===== src/rtl/aa_table_writer.sv =====
// aa_table_writer: writer side of a fully associative key/data table.
// Accepts insert/update/delete requests over a valid/ready handshake, commits
// them one cycle after acceptance and holds a status response until it is
// taken. It also provides a registered lookup port that is independent of
// the request FSM.
// Ports:
//   clk, rst_n              clock, asynchronous active-low reset
//   req_valid/req_ready     request handshake (ready only while idle)
//   req_op                  0 = insert/update, 1 = delete
//   req_key, req_data       request key and insert data
//   rsp_valid/rsp_ready     response handshake
//   rsp_status              00 INSERTED, 01 UPDATED, 10 DELETED, 11 ERR
//   lkp_key                 lookup key, sampled every edge
//   lkp_exists, lkp_data    registered lookup result (data 0 on miss)
//   count                   registered number of valid entries
module aa_table_writer #(
    parameter int unsigned KEY_W  = 32,
    parameter int unsigned DATA_W = 32,
    parameter int unsigned DEPTH  = 8,
    parameter int unsigned CNT_W  = $clog2(DEPTH + 1)
) (
    input  logic              clk,
    input  logic              rst_n,
    input  logic              req_valid,
    output logic              req_ready,
    input  logic              req_op,
    input  logic [KEY_W-1:0]  req_key,
    input  logic [DATA_W-1:0] req_data,
    output logic              rsp_valid,
    input  logic              rsp_ready,
    output logic [1:0]        rsp_status,
    input  logic [KEY_W-1:0]  lkp_key,
    output logic              lkp_exists,
    output logic [DATA_W-1:0] lkp_data,
    output logic [CNT_W-1:0]  count
);

    localparam int unsigned IDX_W = (DEPTH > 1) ? $clog2(DEPTH) : 1;

    localparam logic [1:0] ST_INSERTED = 2'b00;
    localparam logic [1:0] ST_UPDATED  = 2'b01;
    localparam logic [1:0] ST_DELETED  = 2'b10;
    localparam logic [1:0] ST_ERR      = 2'b11;

    typedef enum logic [1:0] {
        S_IDLE = 2'd0,
        S_EXEC = 2'd1,
        S_RESP = 2'd2
    } state_t;

    state_t r_state;
    state_t w_state_nxt;

    // Table storage
    logic [DEPTH-1:0]  r_valid;
    logic [KEY_W-1:0]  r_key  [DEPTH];
    logic [DATA_W-1:0] r_data [DEPTH];
    logic [CNT_W-1:0]  r_count;

    // Latched request
    logic              r_req_op;
    logic [KEY_W-1:0]  r_req_key;
    logic [DATA_W-1:0] r_req_data;

    // Registered outputs
    logic              r_req_ready;
    logic              r_rsp_valid;
    logic [1:0]        r_rsp_status;
    logic              r_lkp_exists;
    logic [DATA_W-1:0] r_lkp_data;

    // Search results and commit controls
    logic              w_req_hit;
    logic [IDX_W-1:0]  w_req_hit_idx;
    logic              w_free;
    logic [IDX_W-1:0]  w_free_idx;
    logic              w_data_wr;
    logic              w_set_en;
    logic              w_clr_en;
    logic [IDX_W-1:0]  w_wr_idx;
    logic [1:0]        w_status;
    logic              w_lkp_hit;
    logic [DATA_W-1:0] w_lkp_data;
    logic              w_dup;

    assign req_ready  = r_req_ready;
    assign rsp_valid  = r_rsp_valid;
    assign rsp_status = r_rsp_status;
    assign lkp_exists = r_lkp_exists;
    assign lkp_data   = r_lkp_data;
    assign count      = r_count;

    // Match the latched key and find the lowest free slot (descending scan,
    // so the lowest index is the last one written).
    always_comb begin
        w_req_hit     = 1'b0;
        w_req_hit_idx = '0;
        w_free        = 1'b0;
        w_free_idx    = '0;
        for (int i = int'(DEPTH) - 1; i >= 0; i--) begin
            if (r_valid[i] && (r_key[i] == r_req_key)) begin
                w_req_hit     = 1'b1;
                w_req_hit_idx = IDX_W'(i);
            end
            if (!r_valid[i]) begin
                w_free     = 1'b1;
                w_free_idx = IDX_W'(i);
            end
        end
    end

    // Next-state and commit decode
    always_comb begin
        w_state_nxt = r_state;
        w_data_wr   = 1'b0;
        w_set_en    = 1'b0;
        w_clr_en    = 1'b0;
        w_wr_idx    = '0;
        w_status    = ST_ERR;
        unique case (r_state)
            S_IDLE: begin
                if (req_valid) begin
                    w_state_nxt = S_EXEC;
                end
            end
            S_EXEC: begin
                w_state_nxt = S_RESP;
                if (!r_req_op) begin
                    if (w_req_hit) begin
                        w_data_wr = 1'b1;
                        w_wr_idx  = w_req_hit_idx;
                        w_status  = ST_UPDATED;
                    end else if (w_free) begin
                        w_data_wr = 1'b1;
                        w_set_en  = 1'b1;
                        w_wr_idx  = w_free_idx;
                        w_status  = ST_INSERTED;
                    end
                end else if (w_req_hit) begin
                    w_clr_en = 1'b1;
                    w_wr_idx = w_req_hit_idx;
                    w_status = ST_DELETED;
                end
            end
            S_RESP: begin
                if (rsp_ready) begin
                    w_state_nxt = S_IDLE;
                end
            end
            default: begin
                w_state_nxt = S_IDLE;
            end
        endcase
    end

    // Lookup compare against the current (pre-commit) table
    always_comb begin
        w_lkp_hit  = 1'b0;
        w_lkp_data = '0;
        for (int i = 0; i < int'(DEPTH); i++) begin
            if (r_valid[i] && (r_key[i] == lkp_key)) begin
                w_lkp_hit  = 1'b1;
                w_lkp_data = w_lkp_data | r_data[i];
            end
        end
    end

    // Control state, valid bits, count and registered outputs
    always_ff @(posedge clk or negedge rst_n) begin
        if (!rst_n) begin
            r_state      <= S_IDLE;
            r_valid      <= '0;
            r_count      <= '0;
            r_req_ready  <= 1'b1;
            r_rsp_valid  <= 1'b0;
            r_rsp_status <= ST_INSERTED;
            r_lkp_exists <= 1'b0;
            r_lkp_data   <= '0;
        end else begin
            r_state     <= w_state_nxt;
            r_req_ready <= (w_state_nxt == S_IDLE);
            r_rsp_valid <= (w_state_nxt == S_RESP);
            if (r_state == S_EXEC) begin
                r_rsp_status <= w_status;
            end
            if (w_set_en) begin
                r_valid[w_wr_idx] <= 1'b1;
                r_count           <= r_count + CNT_W'(1);
            end else if (w_clr_en) begin
                r_valid[w_wr_idx] <= 1'b0;
                r_count           <= r_count - CNT_W'(1);
            end
            r_lkp_exists <= w_lkp_hit;
            r_lkp_data   <= w_lkp_data;
        end
    end

    // Request latch and key/data storage carry no reset
    always_ff @(posedge clk) begin
        if ((r_state == S_IDLE) && req_valid) begin
            r_req_op   <= req_op;
            r_req_key  <= req_key;
            r_req_data <= req_data;
        end
        if (w_data_wr) begin
            r_data[w_wr_idx] <= r_req_data;
        end
        if (w_set_en) begin
            r_key[w_wr_idx] <= r_req_key;
        end
    end

    // Duplicate-key detector for the invariant check
    always_comb begin
        w_dup = 1'b0;
        for (int i = 0; i < int'(DEPTH); i++) begin
            for (int j = i + 1; j < int'(DEPTH); j++) begin
                if (r_valid[i] && r_valid[j] && (r_key[i] == r_key[j])) begin
                    w_dup = 1'b1;
                end
            end
        end
    end

    a_no_dup_key: assert property (@(posedge clk) disable iff (!rst_n) !w_dup);
    a_count_pop:  assert property (@(posedge clk) disable iff (!rst_n)
                                   $countones(r_valid) == int'(r_count));

endmodule


===== config.mk =====
export PLATFORM = asap7
export DESIGN_NAME = aa_table_writer
export DESIGN_NICKNAME = d
export VERILOG_FILES = /design/src/rtl/aa_table_writer.sv
export SDC_FILE = /design/constraint.sdc
export NUM_CORES = 1
export LEC_CHECK = 0
export BUFFER_PORTS_ARGS = -buffer_cell BUFx4_ASAP7_75t_R
export CORE_MARGIN = 1.5
export CORE_UTILIZATION = 42
export CORNER = TC
export CTS_CLUSTER_SIZE = 12
export DETAILED_ROUTE_END_ITERATION = 8
export PLACE_DENSITY = 0.63
export SLEW_MARGIN = 20
export SYNTH_ARGS = -nofsm -noshare
export SYNTH_HDL_FRONTEND = slang
export SYNTH_SLANG_ARGS = --single-unit

===== constraint.sdc =====
# times in ps, capacitances in fF
create_clock -name clk -period 560 [get_ports clk]
set_clock_uncertainty 5 [all_clocks]
set_input_delay 140 -clock clk [delete_from_list [all_inputs] [get_ports clk]]
set_output_delay 140 -clock clk [all_outputs]
set_load 5 [all_outputs]

===== asap7_excerpts/config.mk =====
# Some lines of asap7/config.mk
# The design's config.mk overrides what is set with ?=.
export DONT_USE_CELLS          = *x1p*_ASAP7* *xp*_ASAP7*
export DONT_USE_CELLS          += SDF* ICG*
export PLACE_DENSITY ?= 0.60
export MIN_ROUTING_LAYER       ?= M2
export MIN_CLK_ROUTING_LAYER   ?= M4
export MAX_ROUTING_LAYER       ?= M7

===== asap7_excerpts/tech.lef =====
# Some lines of asap7/lef/asap7_tech_1x_201209.lef
LAYER M2
  TYPE ROUTING ;
  DIRECTION HORIZONTAL ;
  WIDTH 0.018 ;
  PITCH 0.045 0.036 ;
END M2
LAYER M3
  TYPE ROUTING ;
  DIRECTION VERTICAL ;
  PITCH 0.036 ;
  WIDTH 0.018 ;
END M3
LAYER M4
  TYPE ROUTING ;
  DIRECTION HORIZONTAL ;
  PITCH 0.048 ;
  WIDTH 0.024 ;
END M4
LAYER M5
  TYPE ROUTING ;
  DIRECTION VERTICAL ;
  PITCH 0.048 ;
  WIDTH 0.024 ;
END M5
LAYER M6
  TYPE ROUTING ;
  DIRECTION HORIZONTAL ;
  PITCH 0.064 ;
  WIDTH 0.032 ;
END M6
LAYER M7
  TYPE ROUTING ;
  DIRECTION VERTICAL ;
  PITCH 0.064 ;
  WIDTH 0.032 ;
  TYPE ROUTING ;
  DIRECTION VERTICAL ;
END M7
# Some lines of asap7/lef/asap7sc7p5t_28_R_1x_220121a.lef
SITE asap7sc7p5t
  CLASS CORE ;
  SIZE 0.054 BY 0.270 ;
END asap7sc7p5t

===== asap7_excerpts/setRC.tcl =====
# Some lines of asap7/setRC.tcl
# Resistance in kohm and capacitance in fF, per um of wire. Final timing uses extracted values instead.
set_layer_rc -layer M2 -resistance 4.62311E-02 -capacitance 1.84542E-01
set_layer_rc -layer M3 -resistance 3.63251E-02 -capacitance 1.53955E-01
set_layer_rc -layer M4 -resistance 2.03083E-02 -capacitance 1.89434E-01
set_layer_rc -layer M5 -resistance 1.93005E-02 -capacitance 1.71593E-01
set_layer_rc -layer M6 -resistance 1.18619E-02 -capacitance 1.76146E-01
set_layer_rc -layer M7 -resistance 1.25311E-02 -capacitance 1.47030E-01
set_wire_rc -signal -resistance 3.23151E-02 -capacitance 1.73323E-01
set_wire_rc -clock -resistance 5.13971E-02 -capacitance 1.44549E-01

===== asap7_excerpts/cells.lib =====
/* An excerpt, not the whole library; the values are those that the flow read. Cells: for some kinds
   of gate, the type with the most total area after synthesis (run 1). Some cells of the worst setup
   path after layout (run 1) are included. Delay tables are given for some arcs of that path, cut to
   the rows and columns near its slews and loads. Where several tables fit an arc's edges, the
   slowest sets its delay; tables that set no delay on this path are left out. The other tables are
   samples, cut to their first index points. All files have the units and conditions of the first.
   Other cells, attributes and tables are omitted. */
/* asap7/lib/NLDM/asap7sc7p5t_AO_RVT_TT_nldm_211120.lib.gz */
library (asap7sc7p5t_AO_RVT_TT_nldm_211120) {
  delay_model : table_lookup;
  capacitive_load_unit (1,ff);
  leakage_power_unit : "1pW";
  time_unit : "1ps";
  voltage_unit : "1V";
  nom_temperature : 25;
  nom_voltage : 0.7;
  operating_conditions (PVT_0P7V_25C) {
    process : 1;
    temperature : 25;
    voltage : 0.7;
  }
  lu_table_template (delay_template_7x7_x1) {
    variable_1 : input_net_transition;
    variable_2 : total_output_net_capacitance;
  }
  cell (AOI21x1_ASAP7_75t_R) {
    area : 0.11664;
    leakage_power () {
      value : 126.959;
    }
    pin (Y) {
      direction : output;
      function : "(!A1 * !B) + (!A2 * !B)";
      max_capacitance : 23.04;
      timing () {
        related_pin : "B";
        timing_sense : negative_unate;
        timing_type : combinational;
        when : "(A1 * !A2)";
        cell_rise (delay_template_7x7_x1) {
          index_1 ("10, 20, 40");
          index_2 ("0.72, 1.44, 2.88");
          values ( \
            "11.7541, 14.7002, 20.4118", \
            "14.8806, 17.9231, 23.5692", \
            "19.17, 23.2923, 30.0869" \
          );
        }
      }
    }
    pin (A1) {
      direction : input;
      capacitance : 1.11252;
      rise_capacitance : 1.09883;
      fall_capacitance : 1.11252;
    }
    pin (A2) {
      direction : input;
      capacitance : 0.963289;
      rise_capacitance : 0.963289;
      fall_capacitance : 0.962465;
    }
    pin (B) {
      direction : input;
      capacitance : 1.13437;
      rise_capacitance : 1.13437;
      fall_capacitance : 1.1324;
    }
  }
}
/* asap7/lib/NLDM/asap7sc7p5t_INVBUF_RVT_TT_nldm_220122.lib.gz */
library (asap7sc7p5t_INVBUF_RVT_TT_nldm_211120) {
  lu_table_template (delay_template_7x7_x1) {
    variable_1 : input_net_transition;
    variable_2 : total_output_net_capacitance;
  }
  cell (BUFx3_ASAP7_75t_R) {
    area : 0.08748;
    pin (Y) {
      direction : output;
      function : "A";
      max_capacitance : 92.16;
      timing () {
        related_pin : "A";
        timing_sense : positive_unate;
        timing_type : combinational;
        cell_rise (delay_template_7x7_x1) {
          index_1 ("10, 20, 40, 80");
          index_2 ("1.44, 2.88, 5.76");
          values ( \
            "17.108, 19.5031, 23.7218", \
            "20.3993, 22.7706, 26.961", \
            "25.6271, 28.069, 32.3295", \
            "32.6833, 35.2581, 39.5581" \
          );
        }
      }
    }
    pin (A) {
      direction : input;
      capacitance : 0.62959;
      rise_capacitance : 0.62959;
      fall_capacitance : 0.629566;
    }
  }
}
/* asap7/lib/NLDM/asap7sc7p5t_OA_RVT_TT_nldm_211120.lib.gz */
library (asap7sc7p5t_OA_RVT_TT_nldm_211120) {
  lu_table_template (delay_template_7x7_x1) {
    variable_1 : input_net_transition;
    variable_2 : total_output_net_capacitance;
  }
  cell (OAI21x1_ASAP7_75t_R) {
    area : 0.11664;
    pin (Y) {
      direction : output;
      function : "(!A1 * !A2) + (!B)";
      max_capacitance : 46.08;
      timing () {
        related_pin : "B";
        timing_sense : negative_unate;
        timing_type : combinational;
        when : "(!A1 * A2)";
        cell_fall (delay_template_7x7_x1) {
          index_1 ("20, 40, 80");
          index_2 ("5.76, 11.52, 23.04");
          values ( \
            "27.5656, 44.0847, 76.5652", \
            "34.3845, 50.7779, 83.1818", \
            "45.1841, 64.108, 96.8758" \
          );
        }
      }
    }
    pin (A1) {
      direction : input;
      capacitance : 1.1124;
      rise_capacitance : 1.1124;
      fall_capacitance : 1.09705;
    }
    pin (A2) {
      direction : input;
      capacitance : 0.952497;
      rise_capacitance : 0.952497;
      fall_capacitance : 0.952422;
    }
    pin (B) {
      direction : input;
      capacitance : 1.25069;
      rise_capacitance : 1.24855;
      fall_capacitance : 1.25069;
    }
  }
  cell (OAI22x1_ASAP7_75t_R) {
    area : 0.1458;
    leakage_power () {
      value : 175.944;
    }
    pin (Y) {
      direction : output;
      function : "(!A1 * !A2) + (!B1 * !B2)";
      max_capacitance : 46.08;
    }
    pin (A1) {
      direction : input;
      capacitance : 1.07027;
      rise_capacitance : 1.05422;
      fall_capacitance : 1.07027;
    }
    pin (A2) {
      direction : input;
      capacitance : 1.2082;
      rise_capacitance : 1.2082;
      fall_capacitance : 1.20629;
    }
    pin (B1) {
      direction : input;
      capacitance : 0.978748;
      rise_capacitance : 0.977069;
      fall_capacitance : 0.978748;
    }
    pin (B2) {
      direction : input;
      capacitance : 1.12179;
      rise_capacitance : 1.12179;
      fall_capacitance : 1.1063;
    }
  }
}
/* asap7/lib/NLDM/asap7sc7p5t_SEQ_RVT_TT_nldm_220123.lib */
library (asap7sc7p5t_SEQ_RVT_TT_nldm_220123) {
  power_lut_template (passive_power_template_7x1) {
    variable_1 : input_transition_time;
  }
  cell (DFFHQNx1_ASAP7_75t_R) {
    area : 0.2916;
    leakage_power () {
      value : 229.737;
    }
    pin (QN) {
      direction : output;
      function : "IQN";
      max_capacitance : 46.08;
    }
    pin (CLK) {
      direction : input;
      capacitance : 0.474736;
      rise_capacitance : 0.474467;
      fall_capacitance : 0.474736;
      internal_power () {
        when : "(!D * !QN)";
        fall_power (passive_power_template_7x1) {
          index_1 ("5, 10");
          values ( \
            "0.573837, 0.570405" \
          );
        }
      }
    }
    pin (D) {
      direction : input;
      capacitance : 0.558822;
      rise_capacitance : 0.558822;
      fall_capacitance : 0.555706;
    }
    ff (IQN,IQNN) {
      clocked_on : "CLK";
      next_state : "!D";
    }
  }
}
/* asap7/lib/NLDM/asap7sc7p5t_SIMPLE_RVT_TT_nldm_211120.lib.gz */
library (asap7sc7p5t_SIMPLE_RVT_TT_nldm_211120) {
  lu_table_template (delay_template_7x7_x1) {
    variable_1 : input_net_transition;
    variable_2 : total_output_net_capacitance;
  }
  cell (AND4x1_ASAP7_75t_R) {
    area : 0.10206;
    leakage_power () {
      value : 92.1278;
    }
    pin (Y) {
      direction : output;
      function : "(A * B * C * D)";
      max_capacitance : 46.08;
    }
    pin (A) {
      direction : input;
      capacitance : 0.59462;
      rise_capacitance : 0.593463;
      fall_capacitance : 0.59462;
    }
    pin (B) {
      direction : input;
      capacitance : 0.552521;
      rise_capacitance : 0.552521;
      fall_capacitance : 0.541169;
    }
    pin (C) {
      direction : input;
      capacitance : 0.549304;
      rise_capacitance : 0.549304;
      fall_capacitance : 0.53609;
    }
    pin (D) {
      direction : input;
      capacitance : 0.567779;
      rise_capacitance : 0.567779;
      fall_capacitance : 0.554802;
    }
  }
  cell (AND5x2_ASAP7_75t_R) {
    area : 0.2916;
    pin (Y) {
      direction : output;
      function : "(A * B * C * D * E)";
      max_capacitance : 368.64;
      timing () {
        related_pin : "B";
        timing_sense : positive_unate;
        timing_type : combinational;
        cell_fall (delay_template_7x7_x1) {
          index_1 ("40, 80, 160");
          index_2 ("5.76, 11.52");
          values ( \
            "43.0602, 52.8563", \
            "53.9343, 63.8692", \
            "69.1802, 79.3287" \
          );
        }
      }
    }
    pin (A) {
      direction : input;
      capacitance : 0.997415;
      rise_capacitance : 0.99156;
      fall_capacitance : 0.997415;
    }
    pin (B) {
      direction : input;
      capacitance : 0.948971;
      rise_capacitance : 0.948971;
      fall_capacitance : 0.914831;
    }
    pin (C) {
      direction : input;
      capacitance : 0.977818;
      rise_capacitance : 0.977818;
      fall_capacitance : 0.94302;
    }
    pin (D) {
      direction : input;
      capacitance : 0.947618;
      rise_capacitance : 0.947618;
      fall_capacitance : 0.90668;
    }
    pin (E) {
      direction : input;
      capacitance : 0.934934;
      rise_capacitance : 0.934934;
      fall_capacitance : 0.895598;
    }
  }
  cell (OR3x1_ASAP7_75t_R) {
    area : 0.08748;
    pin (Y) {
      direction : output;
      function : "(A) + (B) + (C)";
      max_capacitance : 46.08;
      timing () {
        related_pin : "B";
        timing_sense : positive_unate;
        timing_type : combinational;
        cell_rise (delay_template_7x7_x1) {
          index_1 ("5, 10, 20, 40");
          index_2 ("1.44, 2.88");
          values ( \
            "16.9088, 22.7416", \
            "18.6326, 24.4727", \
            "21.6863, 27.5411", \
            "25.8686, 31.7771" \
          );
        }
      }
    }
    pin (A) {
      direction : input;
      capacitance : 0.591509;
      rise_capacitance : 0.591509;
      fall_capacitance : 0.589412;
    }
    pin (B) {
      direction : input;
      capacitance : 0.553062;
      rise_capacitance : 0.541743;
      fall_capacitance : 0.553062;
    }
    pin (C) {
      direction : input;
      capacitance : 0.553348;
      rise_capacitance : 0.540973;
      fall_capacitance : 0.553348;
    }
  }
  cell (XNOR2x2_ASAP7_75t_R) {
    area : 0.16038;
    leakage_power () {
      value : 236.537;
    }
    pin (Y) {
      direction : output;
      function : "(A * B) + (!A * !B)";
      max_capacitance : 92.16;
    }
    pin (A) {
      direction : input;
      capacitance : 0.972655;
      rise_capacitance : 0.968393;
      fall_capacitance : 0.972655;
    }
    pin (B) {
      direction : input;
      capacitance : 0.940348;
      rise_capacitance : 0.940348;
      fall_capacitance : 0.83577;
    }
  }
}

# Word level (Yosys, flattened, before mapping)
# Memories as Yosys holds them, arrays and structs flattened.
# Index checks and enable logic that the tools add are counted.
# W data, S select, Z words.
# word_totals
regBits,116
latchBits,0
ramBits,512
romBits,0
elab_cells,147
n_memories,2
# classes
add_sub_neg,2
n_mul,0
n_div,0
order_cmp,2
n_eq_ne,19
shifts,0
muxes,80
n_bitwise,10
reduce_logical,21
# memory_table
memory,words,word_bits,read_ports,rd_clocked_by_memory_dff,wr,line_no,text
r_data,8,32,8,0,1,57,logic [DATA_W-1:0] r_data [DEPTH];
r_key,8,32,8,0,1,56,logic [KEY_W-1:0] r_key [DEPTH];
# ops
cell,n
$eq A32 B32 Y1,16
$mux W32,8
$or A32 B32 Y32,7
$mux W3,21
$mux W1,40
$logic_and A1 B1 Y1,18
$mux W8,2
$mux W2,5
$and A8 B8 Y8,1
$mux W4,2
$not A8 Y8,1
$or A8 B8 Y8,1
$pmux W2 S3,1
$add A4 B1 Y4 const B,1
$eq A2 B2 Y1 const B,2
$logic_not A2 Y1,2
$lt A3 B4 Y1 const B,1
$sub A4 B1 Y4 const B,1
$demux W1 S3,1
$ge A3 B1 Y1 const B,1
$eq A2 B1 Y1 const B,1
$reduce_bool A2 Y1,1

# Longest topological paths before layout
# Gate-level depths: netlist (run 1).
# An unclocked memory read counts as a cell.
# depth
depth_word,22
ltp_mapped,17
mapped_depth_nobuf,13

# Worst setup path before layout (run 1)
# OpenSTA, ideal clock, no wires.
# synth_timing
kind,flip-flop to flip-flop
start,register r_req_key[17]
end,"register r_count[3], in the netlist count[3]"
setup_ps,18.9
t_arrival_ps,579.8
required_time_ps,536.1
path_slack_ps,-43.7
path_stages_with_launch,16
path_buffers,2
cell_sequence,DFFHQNx1 > XOR2x2 > OR4x1 > OR5x1 > OR4x1 > OR5x1 > AND3x2 > AND4x1 > BUFx2 > BUFx2 > FAx1 > INVx1 > FAx1 > XNOR2x2 > AND2x2 > XNOR2x2
# synth_via
elab_chain_cells,14
elab_cells_between_ends,32
# synth_rtl
element,line_no,text
from (decl),62,logic [KEY_W-1:0] r_req_key;
from (signal assigned),202,r_req_key <= req_key;
$eq A32 B32 Y1,101,if (r_valid[i] && (r_key[i] == r_req_key)) begin
$logic_and A1 B1 Y1,101,
$mux W1 (7 in a row),101,
$mux W1 (*),101,
"$mux W1, on equally long branches","129, 139",
$mux W1,128,if (!r_req_op) begin
$mux W1,120,unique case (r_state)
$mux W4 / $reduce_bool A2 Y1 (equally long branches),--,
to (signal assigned),188,r_count <= r_count + CNT_W'(1);
to (signal assigned),191,r_count <= r_count - CNT_W'(1);
to (decl),58,logic [CNT_W-1:0] r_count;
# Every way passes the cells marked *; elsewhere a longest branch is shown, timed or not.
# A chain may end at the register's enable or synchronous reset.

# Worst setup path after layout (run 1)
# layout_timing
start,register r_req_key[1]
end,memory r_data[5][13]
# layout_via
elab_chain_cells,15
elab_cells_between_ends,41
# layout_rtl
element,line_no,text
$eq A32 B32 Y1,101,
$logic_and A1 B1 Y1,101,
$mux W1 (8 in a row),101,
$mux W1,129,if (w_req_hit) begin
$mux W1,128,
$mux W1,120,
$mux W1,205,if (w_data_wr) begin
$mux W1 (implied by the code),206,r_data[w_wr_idx] <= r_req_data;
to (decl),57,
# Parallel ways exist; a longest one is shown, timed or not.

# Use of the excerpt's cells after synthesis (run 1)
# synth_cells_by_type
lib_cell,n,total_area_um2
DFFHQNx1,577,168.253
AOI21x1,385,44.906
XNOR2x2,186,29.831
OAI22x1,186,27.119
AND4x1,231,23.576
BUFx3,48,4.199
OR3x1,33,2.887
OAI21x1,12,1.400
other types (35),1628,167.247
total,3286,469.418

# Cell delays on the worst setup path of the routed design (run 1)
# Loads are pin plus wire capacitance. Wire resistance can move a delay away from a plain table lookup.
# layout_launch
kind,flip-flop to flip-flop
launch_clk_at_ps,112.3
# layout_path_arcs
lib_cell,pins,edges,wire_delay_in_ps,input_transition_ps,load_cap_fF,cell_delay_ps,t_out_ps
DFFHQNx2,CLK -> QN,rise -> rise,0.0,12.7,5.28,69.6,181.9
INVx4,A -> Y,rise -> fall,0.4,40.4,15.36,24.6,206.9
BUFx6f,A -> Y,fall -> fall,7.5,44.8,6.82,30.8,245.2
AO22x1,A1 -> Y,fall -> fall,1.8,15.3,1.17,30.0,277.0
OR4x1,C -> Y,fall -> fall,0.2,14.6,1.34,41.4,318.5
OR4x1,A -> Y,fall -> fall,0.2,18.5,4.57,50.8,369.5
OR2x2,B -> Y,fall -> fall,2.0,43.3,4.10,39.5,411.0
NAND3x1,B -> Y,fall -> rise,1.0,22.0,1.19,20.2,432.2
BUFx3,A -> Y,rise -> rise,0.0,28.9,2.39,24.2,456.4
OR3x1,B -> Y,rise -> rise,0.2,12.0,2.56,23.7,480.3
OAI21x1,B -> Y,rise -> fall,0.2,26.4,6.68,31.9,512.4
BUFx12,A -> Y,fall -> fall,1.0,49.3,62.26,47.8,561.3
AND5x2,B -> Y,fall -> fall,26.5,95.4,1.32,49.2,636.9
AOI21x1,B -> Y,fall -> rise,0.1,14.4,0.87,13.7,650.8
# layout_capture
t_arrival_ps,650.9
required_time_ps,642.9
path_slack_ps,-8.0

==> metrics.md, run 1 <==
| Metric | Value |
|---|---|
| Tcrit/Tclk final | 101% |
| Hold Vio Cnt, Final | 0 |
| Total wire length | between 15 and 20 mm |
| Yosys warns | 1 |
| Worst hold margin | ~50 ps |
| Area occupied by multi-input gates | roughly 250 sq um |
| Drt first pass iters | 5 |
| Outcome | finished with violations |
| Sequential cell area fraction in the yosys report | between 30% and 40% |
| Fillers | around 5,400 |
| Leak | just over 0.5 uW |
| Pwr Density | around 12,000 mW/mm^2 |
| Worst-Margin Slew | 197 ps |
| RSZ-0062 raised after global routing | yes |
| #FFs+latches synth | approximately 630 |
| First-pass GRT wire length | roughly 21 mm |
| Distinct cells, synth | 43 |
| Area delta synth->final | 13.3% |
| Final setup fails | 25 |
| DR WL/cell | 4.00 um |
| Longest Clk Path Bufs | 3 |
| DRC viols | 0 |
| Worst min path class | input pin to asynchronous set/reset pin |
| Syn Inst Count | 3,286 |
| Htree depth | 2 |
| Final slew viol count | 0 |
| Fin Setup TNS | -60.1 ps |
| Die area | about 0.0013 sq mm |
| Achievable Freq | roughly 1.8 GHz |
| Tot GR Track Use | 13.5% |
| Die Wd | between 30 and 40 um |
| Post-DP HPWL | between 10 and 15 mm |
| I/O pin total | roughly 140 |
| Slew HR | roughly 38% |
| Failing checks | negative setup slack |
| Worst Setup Start Kind | register |
| Post-synth top area cell | DFFHQNx1 |
| Max-Cap Viols | 0 |
| Critical setup path kind | register to register |
| Port buffer count | between 100 and 150 |
| Worst EP required | 643 ps |
| DRC marker count from the first detailed-route iteration | about 900 |
| Worst skew pair latency | approximately 110 ps |
| Post-CTS Hold Fix Bufs | 0 |
| Average size of a mapped cell | approximately 0.14 sq um |
| CTS Root Buffer Type | BUFx8 |
| Fin nets | 3,657 |
| Die Ht | 36.4 um |
| FP Rows | between 100 and 150 |
| Initial core utilization | a little over two fifths |
| Tmin final | 568 ps |
| Clock Sink Count | 627 |
| Congestion Overflow GR | 0 |
| Share of Yosys cell area claimed by the top area cell type | about 36% |
| Worst EP arrival | about 650 ps |
| Largest net degree at the start of global routing | 90 |
| Register area | around 190 sq um |
| Total power | between 6000 and 7000 uW |
| Setup ws final | -7.95 ps |
| Layout cell share with drive strength beyond 1 | roughly a third |
| Inserted Clock Buffers | 58 |
| Max IR drop VDD | around 4.5 mV |
| CTS tree | built |
| Area of the core | ~0.0011 sq mm |
| Vias in the first global route | about 30,000 |
| DR vias/cell | about 9.4 |
| Final RePlAce weighted congestion | about 0.67 |
| Vias | 36,500 |
| Worst Path Max Fanout | 80 |
| Synth area leaders | DFFHQNx1, AOI21x1, XNOR2x2 |
| Clk slew on worst S/H paths | between 10 and 15 ps |
| Critical path endpoint category | register |
| Mapped cell area | ~470 sq um |
| Antenna cells | 0 |
| Antenna viol nets, final | 0 |
-- kinds of logic after synthesis --
logic type / Yosys count / synth area share, %
AOI/OAI and AO/OA: 1081 / 27.7
xor gates and xnor gates: 256 / 8.75
adders and majority gates: 2 / 0.0870
buffers and inverters: 556 / 7.66
DFF: 627 / 39.9
other: 1 / 0.00932
and+or+nand+nor: 763 / 15.9
-- Yosys cell counts, drive strengths merged --
| library cell | count |
|---|---|
| AOI211 | 1 |
| NAND3 | 6 |
| OR2 | 3 |
| OR3 | 33 |
| OA222 | 5 |
| FA | 2 |
| OA31 | 2 |
| AO222 | 9 |
| DFFHQN | 577 |
| AND4 | 232 |
| OA211 | 7 |
| XOR2 | 70 |
| AND2 | 42 |
| AO221 | 44 |
| OAI21 | 12 |
| AND5 | 41 |
| AOI21 | 385 |
| OAI22 | 186 |
| OR4 | 102 |
| DFFASRHQN | 50 |
| OA22 | 9 |
| NOR3 | 2 |
| AOI221 | 2 |
| BUF | 347 |
| AND3 | 132 |
| INV | 209 |
| NAND2 | 79 |
| AO21 | 134 |
| AO22 | 66 |
| AOI22 | 39 |
| XNOR2 | 186 |
| OR5 | 34 |
| OA21 | 180 |
| NOR2 | 57 |
| TIEHI | 1 |
-- final timing paths --
path / startpoint / endpoint / slack [ps] / cells after the start
setup reg to reg: r_req_key[1]$_DFFE_PP_ / r_data[5][13]$_DFFE_PP_ / -8 / 13
min in group clk: r_data[3][22]$_DFFE_PP_ / r_data[3][22]$_DFFE_PP_ / 50 / 1
hold reg to reg: r_data[3][22]$_DFFE_PP_ / r_data[3][22]$_DFFE_PP_ / 50 / 1
setup / recovery: r_req_key[1]$_DFFE_PP_ / r_data[5][13]$_DFFE_PP_ / -8 / 13
hold / removal: rst_n / lkp_data[23]$_DFF_PN0_ / 50 / 1
max in group asynchronous: rst_n / req_ready$_DFF_PN1_ / 396 / 1
-- final cells by class --
type | instances | area share (%)
Tap cell | 308 | 1.69
Tie cell | 50 | 0.411
Inverter | 209 | 1.76
Clock inverter | 3 | 0.252
Timing Repair Buffer | 506 | 10.3
Multi-Input combinational cell | 2102 | 46.6
Clock buffer | 81 | 3.72
Sequential cell | 627 | 35.2
-- report_power, final --
part | switching, uW | leakage [uW] | total, uW | internal [uW]
registers | 549 | 0.135 | 2610 | 2060
logic | 1420 | 0.345 | 2760 | 1340
clock network | 542 | 0.0314 | 1280 | 738
-- what timing repair did --
item	in CTS	in global routing
pin swaps	1	21
setup endpoints to repair	14	330
gates resized for setup	5	52
setup buffers	1	32
gates cloned	0	5
-- cells in the final DEF (no fill, tap or decap), types with 9 or more instances in the layout --
cell type	count
AND2x2	42
AND3x1	131
AND4x1	230
AND5x1	34
AO21x1	134
AO221x1	44
AO222x2	9
AO22x1	65
AOI21x1	385
AOI22x1	39
BUFx16f	54
BUFx2	22
BUFx3	232
BUFx4	144
BUFx6f	116
DFFASRHQNx1	50
DFFHQNx1	570
INVx1	200
NAND2x1	75
NOR2x1	56
OA21x2	180
OA22x2	9
OAI21x1	12
OAI22x1	186
OR3x1	33
OR4x1	100
OR5x1	34
TIEHIx1	50
XNOR2x2	186
XOR2x2	70
-- metrics by stage --
stage	util [%]	std cells	worst slack [ps]	cell area, sq um
after floorplan	-	3335	3.94	472
final	48.0	3886	-7.95	532
after global placement	45.5	3764	5.53	504
after global routing	48.0	3886	-6.13	532
after CTS	47.4	3849	-1.05	526
after detailed placement	45.5	3764	4.50	504
-- routing by layer --
metal,share of wire [%],up-vias,wire [um],track usage [%]
M7,0.084,-,13,0.0966
M6,0.20,2,31,0.0418
M5,4.0,28,617,3.36
M4,14,479,2200,5.04
M3,48,3121,7470,27.5
M2,34,20400,5210,29.7
M1,-,12400,-,-
-- sequential cells by signal (all words and copies together) (netlist names), 2 cells and up --
signal,count
r_req_data,32
r_key,256
r_req_key,32
rsp_status,2
r_valid,8
count,4
lkp_data,32
r_data,256
-- critical path: stages (launching register included) --
cell	delay, ps
DFFHQNx2	70
INVx4	25
BUFx6f	31
AO22x1	30
OR4x1	41
OR4x1	51
OR2x2	39
NAND3x1	20
BUFx3	24
OR3x1	24
OAI21x1	32
BUFx12	48
AND5x2	49
AOI21x1	14
Power figures use the tool's default switching activity.
==> inputs of run 2 (changes only) <==
--- a/config.mk
+++ b/config.mk
@@ -9,6 +9,7 @@
 export CORE_MARGIN = 1.5
 export CORE_UTILIZATION = 42
 export CORNER = TC
+export CTS_BUF_LIST = BUFx16f_ASAP7_75t_R
 export CTS_CLUSTER_SIZE = 12
 export DETAILED_ROUTE_END_ITERATION = 8
 export PLACE_DENSITY = 0.63
==> metrics.md, run 2 (synthesized netlist as in run 1, its figures left out) <==
| Metric | Value |
|---|---|
| Top Usage Layer GRT | M2 |
| Worst skew pair latency | 92 ps (-22 ps) |
| Hold Vio Cnt, Final | 0 (unchanged) |
| Outcome | finished with violations |
| Max IR drop VDD | 4.66 mV (+4.3%) |
| Final setup fails | 12 (-52%) |
| Worst-Margin Slew | 194 ps (-3.11 ps) |
| M3 GRT Util | 27.6% (about the same) |
| Clock Sink Count | 627 (unchanged) |
| Hold Path End | r_data[3][22]$_DFFE_PP_ |
| Die Wd | 36.4 um (unchanged) |
| Reg2reg end | r_data[5][7]$_DFFE_PP_ |
| Placed Cells | 3,764 (unchanged) |
| DRC marker count from the first detailed-route iteration | 807 (-8.8%) |
| Final slew viol count | 0 (unchanged) |
| Antenna viol nets, final | 0 (unchanged) |
| Critical path endpoint category | register |
| Tot GR Track Use | 13.5% (about the same) |
| Buf+Inv Stages, Crit Path | 5 (+1) |
| Vias | 36,400 (-0.16%) |
| Worst Path Max Fanout | 80 (unchanged) |
| Post-CTS Hold Fix Bufs | 0 (unchanged) |
| Tmin final | 573 ps (+5.00 ps) |
| Fin nets | 3,640 (-0.46%) |
| Slowest Stage Delay on Critical Path | 52 ps (-18 ps) |
| Failing checks | negative setup slack |
| Total power | 6610 uW (-0.48%) |
| Port buffer count | 141 (unchanged) |
| R2R depth | 14 (+1) |
| Clk slew on worst S/H paths | 12 ps (about the same) |
| WP depth | 14 (+1) |
| Worst Hold Launch | r_data[3][22]$_DFFE_PP_ |
| Core Util, Final | 47.8% (-0.18 points) |
| Non-filler cells, final | 3,869 (-0.44%) |
| Vias in the first global route | 30,700 (+0.059%) |
| Critical setup path kind | register to register |
| RSZ-0062 raised after global routing | yes |
| Largest registers | r_data: 256 flops, r_key: 256 flops |
| Congestion Overflow GR | 0 (unchanged) |
| Tcrit/Tclk final | 102% (+0.89 points) |
| CTS Root Buffer Type | BUFx16f |
| Reg-to-reg startpoint | r_req_key[29]$_DFFE_PP_ |
| Die area | 0.00133 sq mm (unchanged) |
| Commonest non-fill, non-tap cell in the layout | DFFHQNx1 |
| CTS tree | built |
| Total wire length | 15.5 mm (-0.20%) |
| Longest Clk Path Bufs | 3 (unchanged) |
| Worst EP arrival | 635 ps (-16 ps) |
| FP Rows | 123 (unchanged) |
| Inserted Clock Buffers | 58 (unchanged) |
| GR Util M2 | 29.6% (-0.095 points) |
| Layout cell share with drive strength beyond 1 | 30.8% (-1.0 points) |
| Max-Cap Viols | 0 (unchanged) |
| Hold depth | 1 |
| Post-DP HPWL | 11.0 mm (unchanged) |
| GRT M4 Usage | 5.16% (+0.11 points) |
| Setup slack, reg-to-reg | -13 ps (-5 ps) |
| Achievable Freq | 1.75 GHz (-0.87%) |
| Worst Setup Start Kind | register |
| Antenna cells | 0 (unchanged) |
| I/O pin total | 142 (unchanged) |
| Top Family by Delay on Critical Path | simple AND/OR/NAND/NOR gates |
| Setup WS pre-CTS | 4.50 ps (unchanged) |
| Most frequent cells in the layout | DFFHQNx1, AOI21x1, AND4x1 |
| Setup ws final | -13.0 ps (-5.00 ps) |
| Critical Path, Cell by Cell | BUFx6f, BUFx4f, AO221x1, OR4x1, OR4x1, OR5x1, BUFx3, NAND3x1, BUFx3, OR3x1, OAI21x1, BUFx10, AND5x1, AOI21x1 |
| DR vias/cell | 9.41 (+0.28%) |
| Htree depth | 2 (unchanged) |
| Die Ht | 36.4 um (unchanged) |
| Worst EP required | 622 ps (-21 ps) |
| First-pass GRT wire length | 21.2 mm (about the same) |
| Slew HR | 39.5% (+0.97 points) |
| Final RePlAce weighted congestion | 0.672 (unchanged) |
| Drt first pass iters | 5 (unchanged) |
| DR WL/cell | 4.01 um (+0.24%) |
| Worst min path class | register to register |
| Pwr Density | 12,500 mW/mm^2 (-0.11%) |
| DRC viols | 0 (unchanged) |
| Slowest CP cell | DFFHQNx1 |
| Area delta synth->final | 12.8% |
| Largest net degree at the start of global routing | 90 (unchanged) |
| Area of the core | 0.00111 sq mm (unchanged) |
| Leak | 0.508 uW (-0.61%) |
| Initial core utilization | 42.4% (unchanged) |
-- run 2: layout make-up --
| class | count | area, sq um |
|---|---|---|
| fill | 5370 | 579 |
| multi-input combinational | 2102 | 248 |
| sequential | 627 | 187 |
| timing repair buffer | 489 | 53.0 |
| clock buffer | 59 | 18.9 |
| inverter | 209 | 9.32 |
| tap | 308 | 8.98 |
| clock inverter | 25 | 2.30 |
| tie | 50 | 2.19 |
-- run 2: through the flow --
stage          cell area (sq um)  TNS [ps]  hold WS [ps]
6_report                     530      -105          50.2
5_1_grt                      530     -30.0          51.6
4_1_cts                      526         0          50.7
3_5_place_dp                 504         0          50.6
3_3_place_gp                 504         0          50.0
2_1_floorplan                472         0          49.0
-- run 2: worst max path at each step --
stage | start | slack, ps | endpoint
2_1_floorplan | r_req_key[17]$_DFFE_PP_ | 4 | count[3]$_DFFE_PN0P_
3_5_place_dp | r_req_key[28]$_DFFE_PP_ | 4 | r_data[7][6]$_DFFE_PP_
6_report | r_req_key[29]$_DFFE_PP_ | -13 | r_data[5][7]$_DFFE_PP_
4_1_cts | r_req_key[3]$_DFFE_PP_ | 0.08 | r_data[7][1]$_DFFE_PP_
5_1_grt | r_req_key[29]$_DFFE_PP_ | -4 | r_data[5][2]$_DFFE_PP_
3_3_place_gp | r_req_key[1]$_DFFE_PP_ | 6 | r_data[7][6]$_DFFE_PP_
-- run 2: repair_timing --
| item | 4_1_cts | 5_1_grt |
|---|---|---|
| cloned | 0 | 4 |
| pin swaps | 1 | 12 |
| resized for setup | 5 | 41 |
| endpoints found under the setup margin | 12 | 268 |
| setup buffers | 1 | 16 |
| endpoints found under the hold margin | 0 | 0 |
-- run 2: metal layers --
metal / wire length [um] / up-vias
M4: 2240 / 467
M2: 5170 / 20400
M7: 16 / -
M6: 15 / 6
M1: - / 12400
M3: 7430 / 3116
M5: 631 / 16
-- run 2: power by group --
group / total, uW / switching (uW) / internal (uW)
registers: 2610 / 550 / 2060
logic: 2720 / 1410 / 1310
clock network: 1280 / 548 / 734
==> inputs of run 3 (changes only) <==
--- a/config.mk
+++ b/config.mk
@@ -6,14 +6,14 @@
 export NUM_CORES = 1
 export LEC_CHECK = 0
 export BUFFER_PORTS_ARGS = -buffer_cell BUFx4_ASAP7_75t_R
-export CORE_MARGIN = 1.5
+export CORE_MARGIN = 1
 export CORE_UTILIZATION = 42
 export CORNER = TC
 export CTS_BUF_LIST = BUFx16f_ASAP7_75t_R
 export CTS_CLUSTER_SIZE = 12
 export DETAILED_ROUTE_END_ITERATION = 8
 export PLACE_DENSITY = 0.63
-export SLEW_MARGIN = 20
+export SLEW_MARGIN = 10
 export SYNTH_ARGS = -nofsm -noshare
 export SYNTH_HDL_FRONTEND = slang
 export SYNTH_SLANG_ARGS = --single-unit
==> metrics.md, run 3 (synthesized netlist as in run 1, its figures left out) <==
| Metric | Value |
|---|---|
| Achievable Freq | 1.69 GHz (-2.9%) |
| Post-CTS Hold Fix Bufs | 0 (unchanged) |
| Total wire length | 15.4 mm (-0.37%) |
| Hold depth | 1 (unchanged) |
| Congestion Overflow GR | 0 (unchanged) |
| Comb pwr share | 40.8% (-0.3 points) |
| Sequential fraction of design power | 39.7% (+0.2 points) |
| M2 Wirelength | 5.27 mm (+1.9%) |
| Drt first pass iters | 4 (-1) |
| Area of the core | 0.00111 sq mm (unchanged) |
| Slew HR | 35.8% (-3.6 points) |
| FP Rows | 123 (unchanged) |
| CTS Root Buffer Type | BUFx16f |
| Worst EP required | 618 ps (-4 ps) |
| Commonest non-fill, non-tap cell in the layout | DFFHQNx1 |
| P_int | 4070 uW (-0.74%) |
| Final RePlAce weighted congestion | 0.675 (+0.52%) |
| Setup ws final | -30.1 ps (-17.2 ps) |
| Critical path endpoint category | register |
| Antenna viol nets, final | 0 (unchanged) |
| Worst min path class | register to register |
| Longest Clk Path Bufs | 3 (unchanged) |
| M3 wire len | 7.44 mm (+0.13%) |
| Outcome | finished with violations |
| Clk slew on worst S/H paths | 13 ps (about the same) |
| Tot GR Track Use | 14.2% (+0.68 points) |
| M4 wire length | 2.15 mm (-4.3%) |
| Die area | 0.00126 sq mm (-5.4%) |
| Most frequent cells in the layout | DFFHQNx1, AOI21x1, AND4x1 |
| Setup WS pre-CTS | 3.23 ps (-1.27 ps) |
| Die Ht | 35.4 um (-2.7%) |
| Pwr Density | 12,500 mW/mm^2 (-0.11%) |
| Fin Setup TNS | -77.4 ps (+27.4 ps) |
| Vias in the first global route | 30,200 (-1.6%) |
| Worst Setup Start Kind | register |
| Post-DP HPWL | 10.9 mm (-0.86%) |
| Placed Cells | 3,735 (-0.77%) |
| Hold Vio Cnt, Final | 0 (unchanged) |
| CTS tree | built |
| Largest registers | r_data: 256 flops, r_key: 256 flops |
| Worst skew pair latency | 94 ps (+2 ps) |
| DR vias/cell | 9.54 (+1.4%) |
| DR WL/cell | 4.01 um (+0.20%) |
| Largest net degree at the start of global routing | 85 (-5.6%) |
| First-pass GRT wire length | 21.2 mm (+0.13%) |
| Antenna cells | 0 (unchanged) |
| Tcrit/Tclk final | 105% (+3.1 points) |
| Final slew viol count | 0 (unchanged) |
| Failing checks | negative setup slack |
| Worst Path Max Fanout | 63 (-21%) |
| Non-filler cells, final | 3,847 (-0.57%) |
| Max-Cap Viols | 0 (unchanged) |
| DRC viols | 0 (unchanged) |
| Port buffer count | 141 (unchanged) |
| Leak | 0.505 uW (-0.52%) |
| Setup slack, reg-to-reg | -30 ps (-17 ps) |
| Core Util, Final | 47.6% (-0.23 points) |
| Worst-Margin Slew | 205 ps (+11.6 ps) |
| Clock Sink Count | 627 (unchanged) |
| Fin nets | 3,617 (-0.63%) |
| Die Wd | 35.4 um (-2.7%) |
| Final setup fails | 12 (unchanged) |
| Sw Ratio | 38.0% (+0.091 points) |
| Tmin final | 590 ps (+17.2 ps) |
| Fillers | 5,362 (-0.15%) |
| Layout cell share with drive strength beyond 1 | 30.0% (-0.77 points) |
| Critical setup path kind | register to register |
| Area delta synth->final | 12.3% |
| Max IR drop VDD | 5.63 mV (+21%) |
| Vias | 36,700 (+0.85%) |
| R2R depth | 12 (-2) |
| Inserted Clock Buffers | 58 (unchanged) |
| Worst EP arrival | 648 ps (+13 ps) |
| Clock power share | 19.4% (about the same) |
| I/O pin total | 142 (unchanged) |
| Initial core utilization | 42.4% (unchanged) |
| NetSw | 2500 uW (-0.36%) |
| Htree depth | 2 (unchanged) |
| DRC marker count from the first detailed-route iteration | 934 (+16%) |
run 3: cell count changes in the layout (fill, tap and decap cells not counted), sizes merged:
cell and delta:
BUF -24, CKINVDC +1, INV +1
run 3: worst max-delay path: stages, from the launching register on:
cell and delay, ps:
DFFHQNx1 69, BUFx3 46, XOR2x2 41, OR4x1 39
OR5x1 45, OR2x2 38, NAND3x1 29, BUFx3 25
OR3x1 24, OAI21x1 31, BUFx12 43, AND3x4 57
OAI21x1 17
run 3: metal layers:
| layer | track usage, % | vias up | part of all wire, % |
|---|---|---|---|
| M7 | 0 | - | 0 |
| M6 | 0 | 0 | 0.084 |
| M5 | 3.29 | 14 | 3.8 |
| M4 | 4.57 | 465 | 14 |
| M3 | 29.0 | 3278 | 48 |
| M2 | 32.2 | 20600 | 34 |
| M1 | - | 12300 | - |
run 3: stage by stage:
stage / hold slack, ps / power, uW / cell area, sq um
after global placement: 50.1 / 5240 / 502
after CTS: 50.7 / 6490 / 523
after floorplan: 49.0 / 4600 / 472
after detailed placement: 50.6 / 5240 / 502
final: 50.4 / 6570 / 527
after global routing: 51.5 / 6700 / 527
run 3: final cells by class:
type,instances,area [sq um],area share (%)
repair buffers,466,51.3,9.73
well taps,308,8.98,1.70
clock buffers,58,18.6,3.53
multi-input cells,2102,247,46.8
tie cells,50,2.19,0.415
clock inverters,27,2.73,0.517
inverters,209,9.26,1.76
flip-flops and latches,627,187,35.5
run 3: timing repair:
action / in CTS / in global routing
setup buffers: 0 / 25
setup endpoints to repair: 0 / 271
gates resized for setup: 0 / 36
run 3: path summary, 6_finish.rpt:
check,from,to
worst min register to register,r_data[2][22]$_DFFE_PP_,r_data[2][22]$_DFFE_PP_
worst max register to register,r_req_key[17]$_DFFE_PP_,r_valid[7]$_DFFE_PN0P_
max in group asynchronous,rst_n,req_ready$_DFF_PN1_
worst min-delay path,r_data[2][22]$_DFFE_PP_,r_data[2][22]$_DFFE_PP_
worst max-delay path,r_req_key[17]$_DFFE_PP_,r_valid[7]$_DFFE_PN0P_
min in group asynchronous,rst_n,lkp_data[20]$_DFF_PN0_
run 3: power by group through the flow:
stage	registers, uW	logic, uW	clock network (uW)
floorplan	2460	2130	0
global placement	2640	2600	0
detailed placement	2630	2610	0
CTS	2600	2610	1280
global route	2630	2740	1320
finish	2610	2680	1280
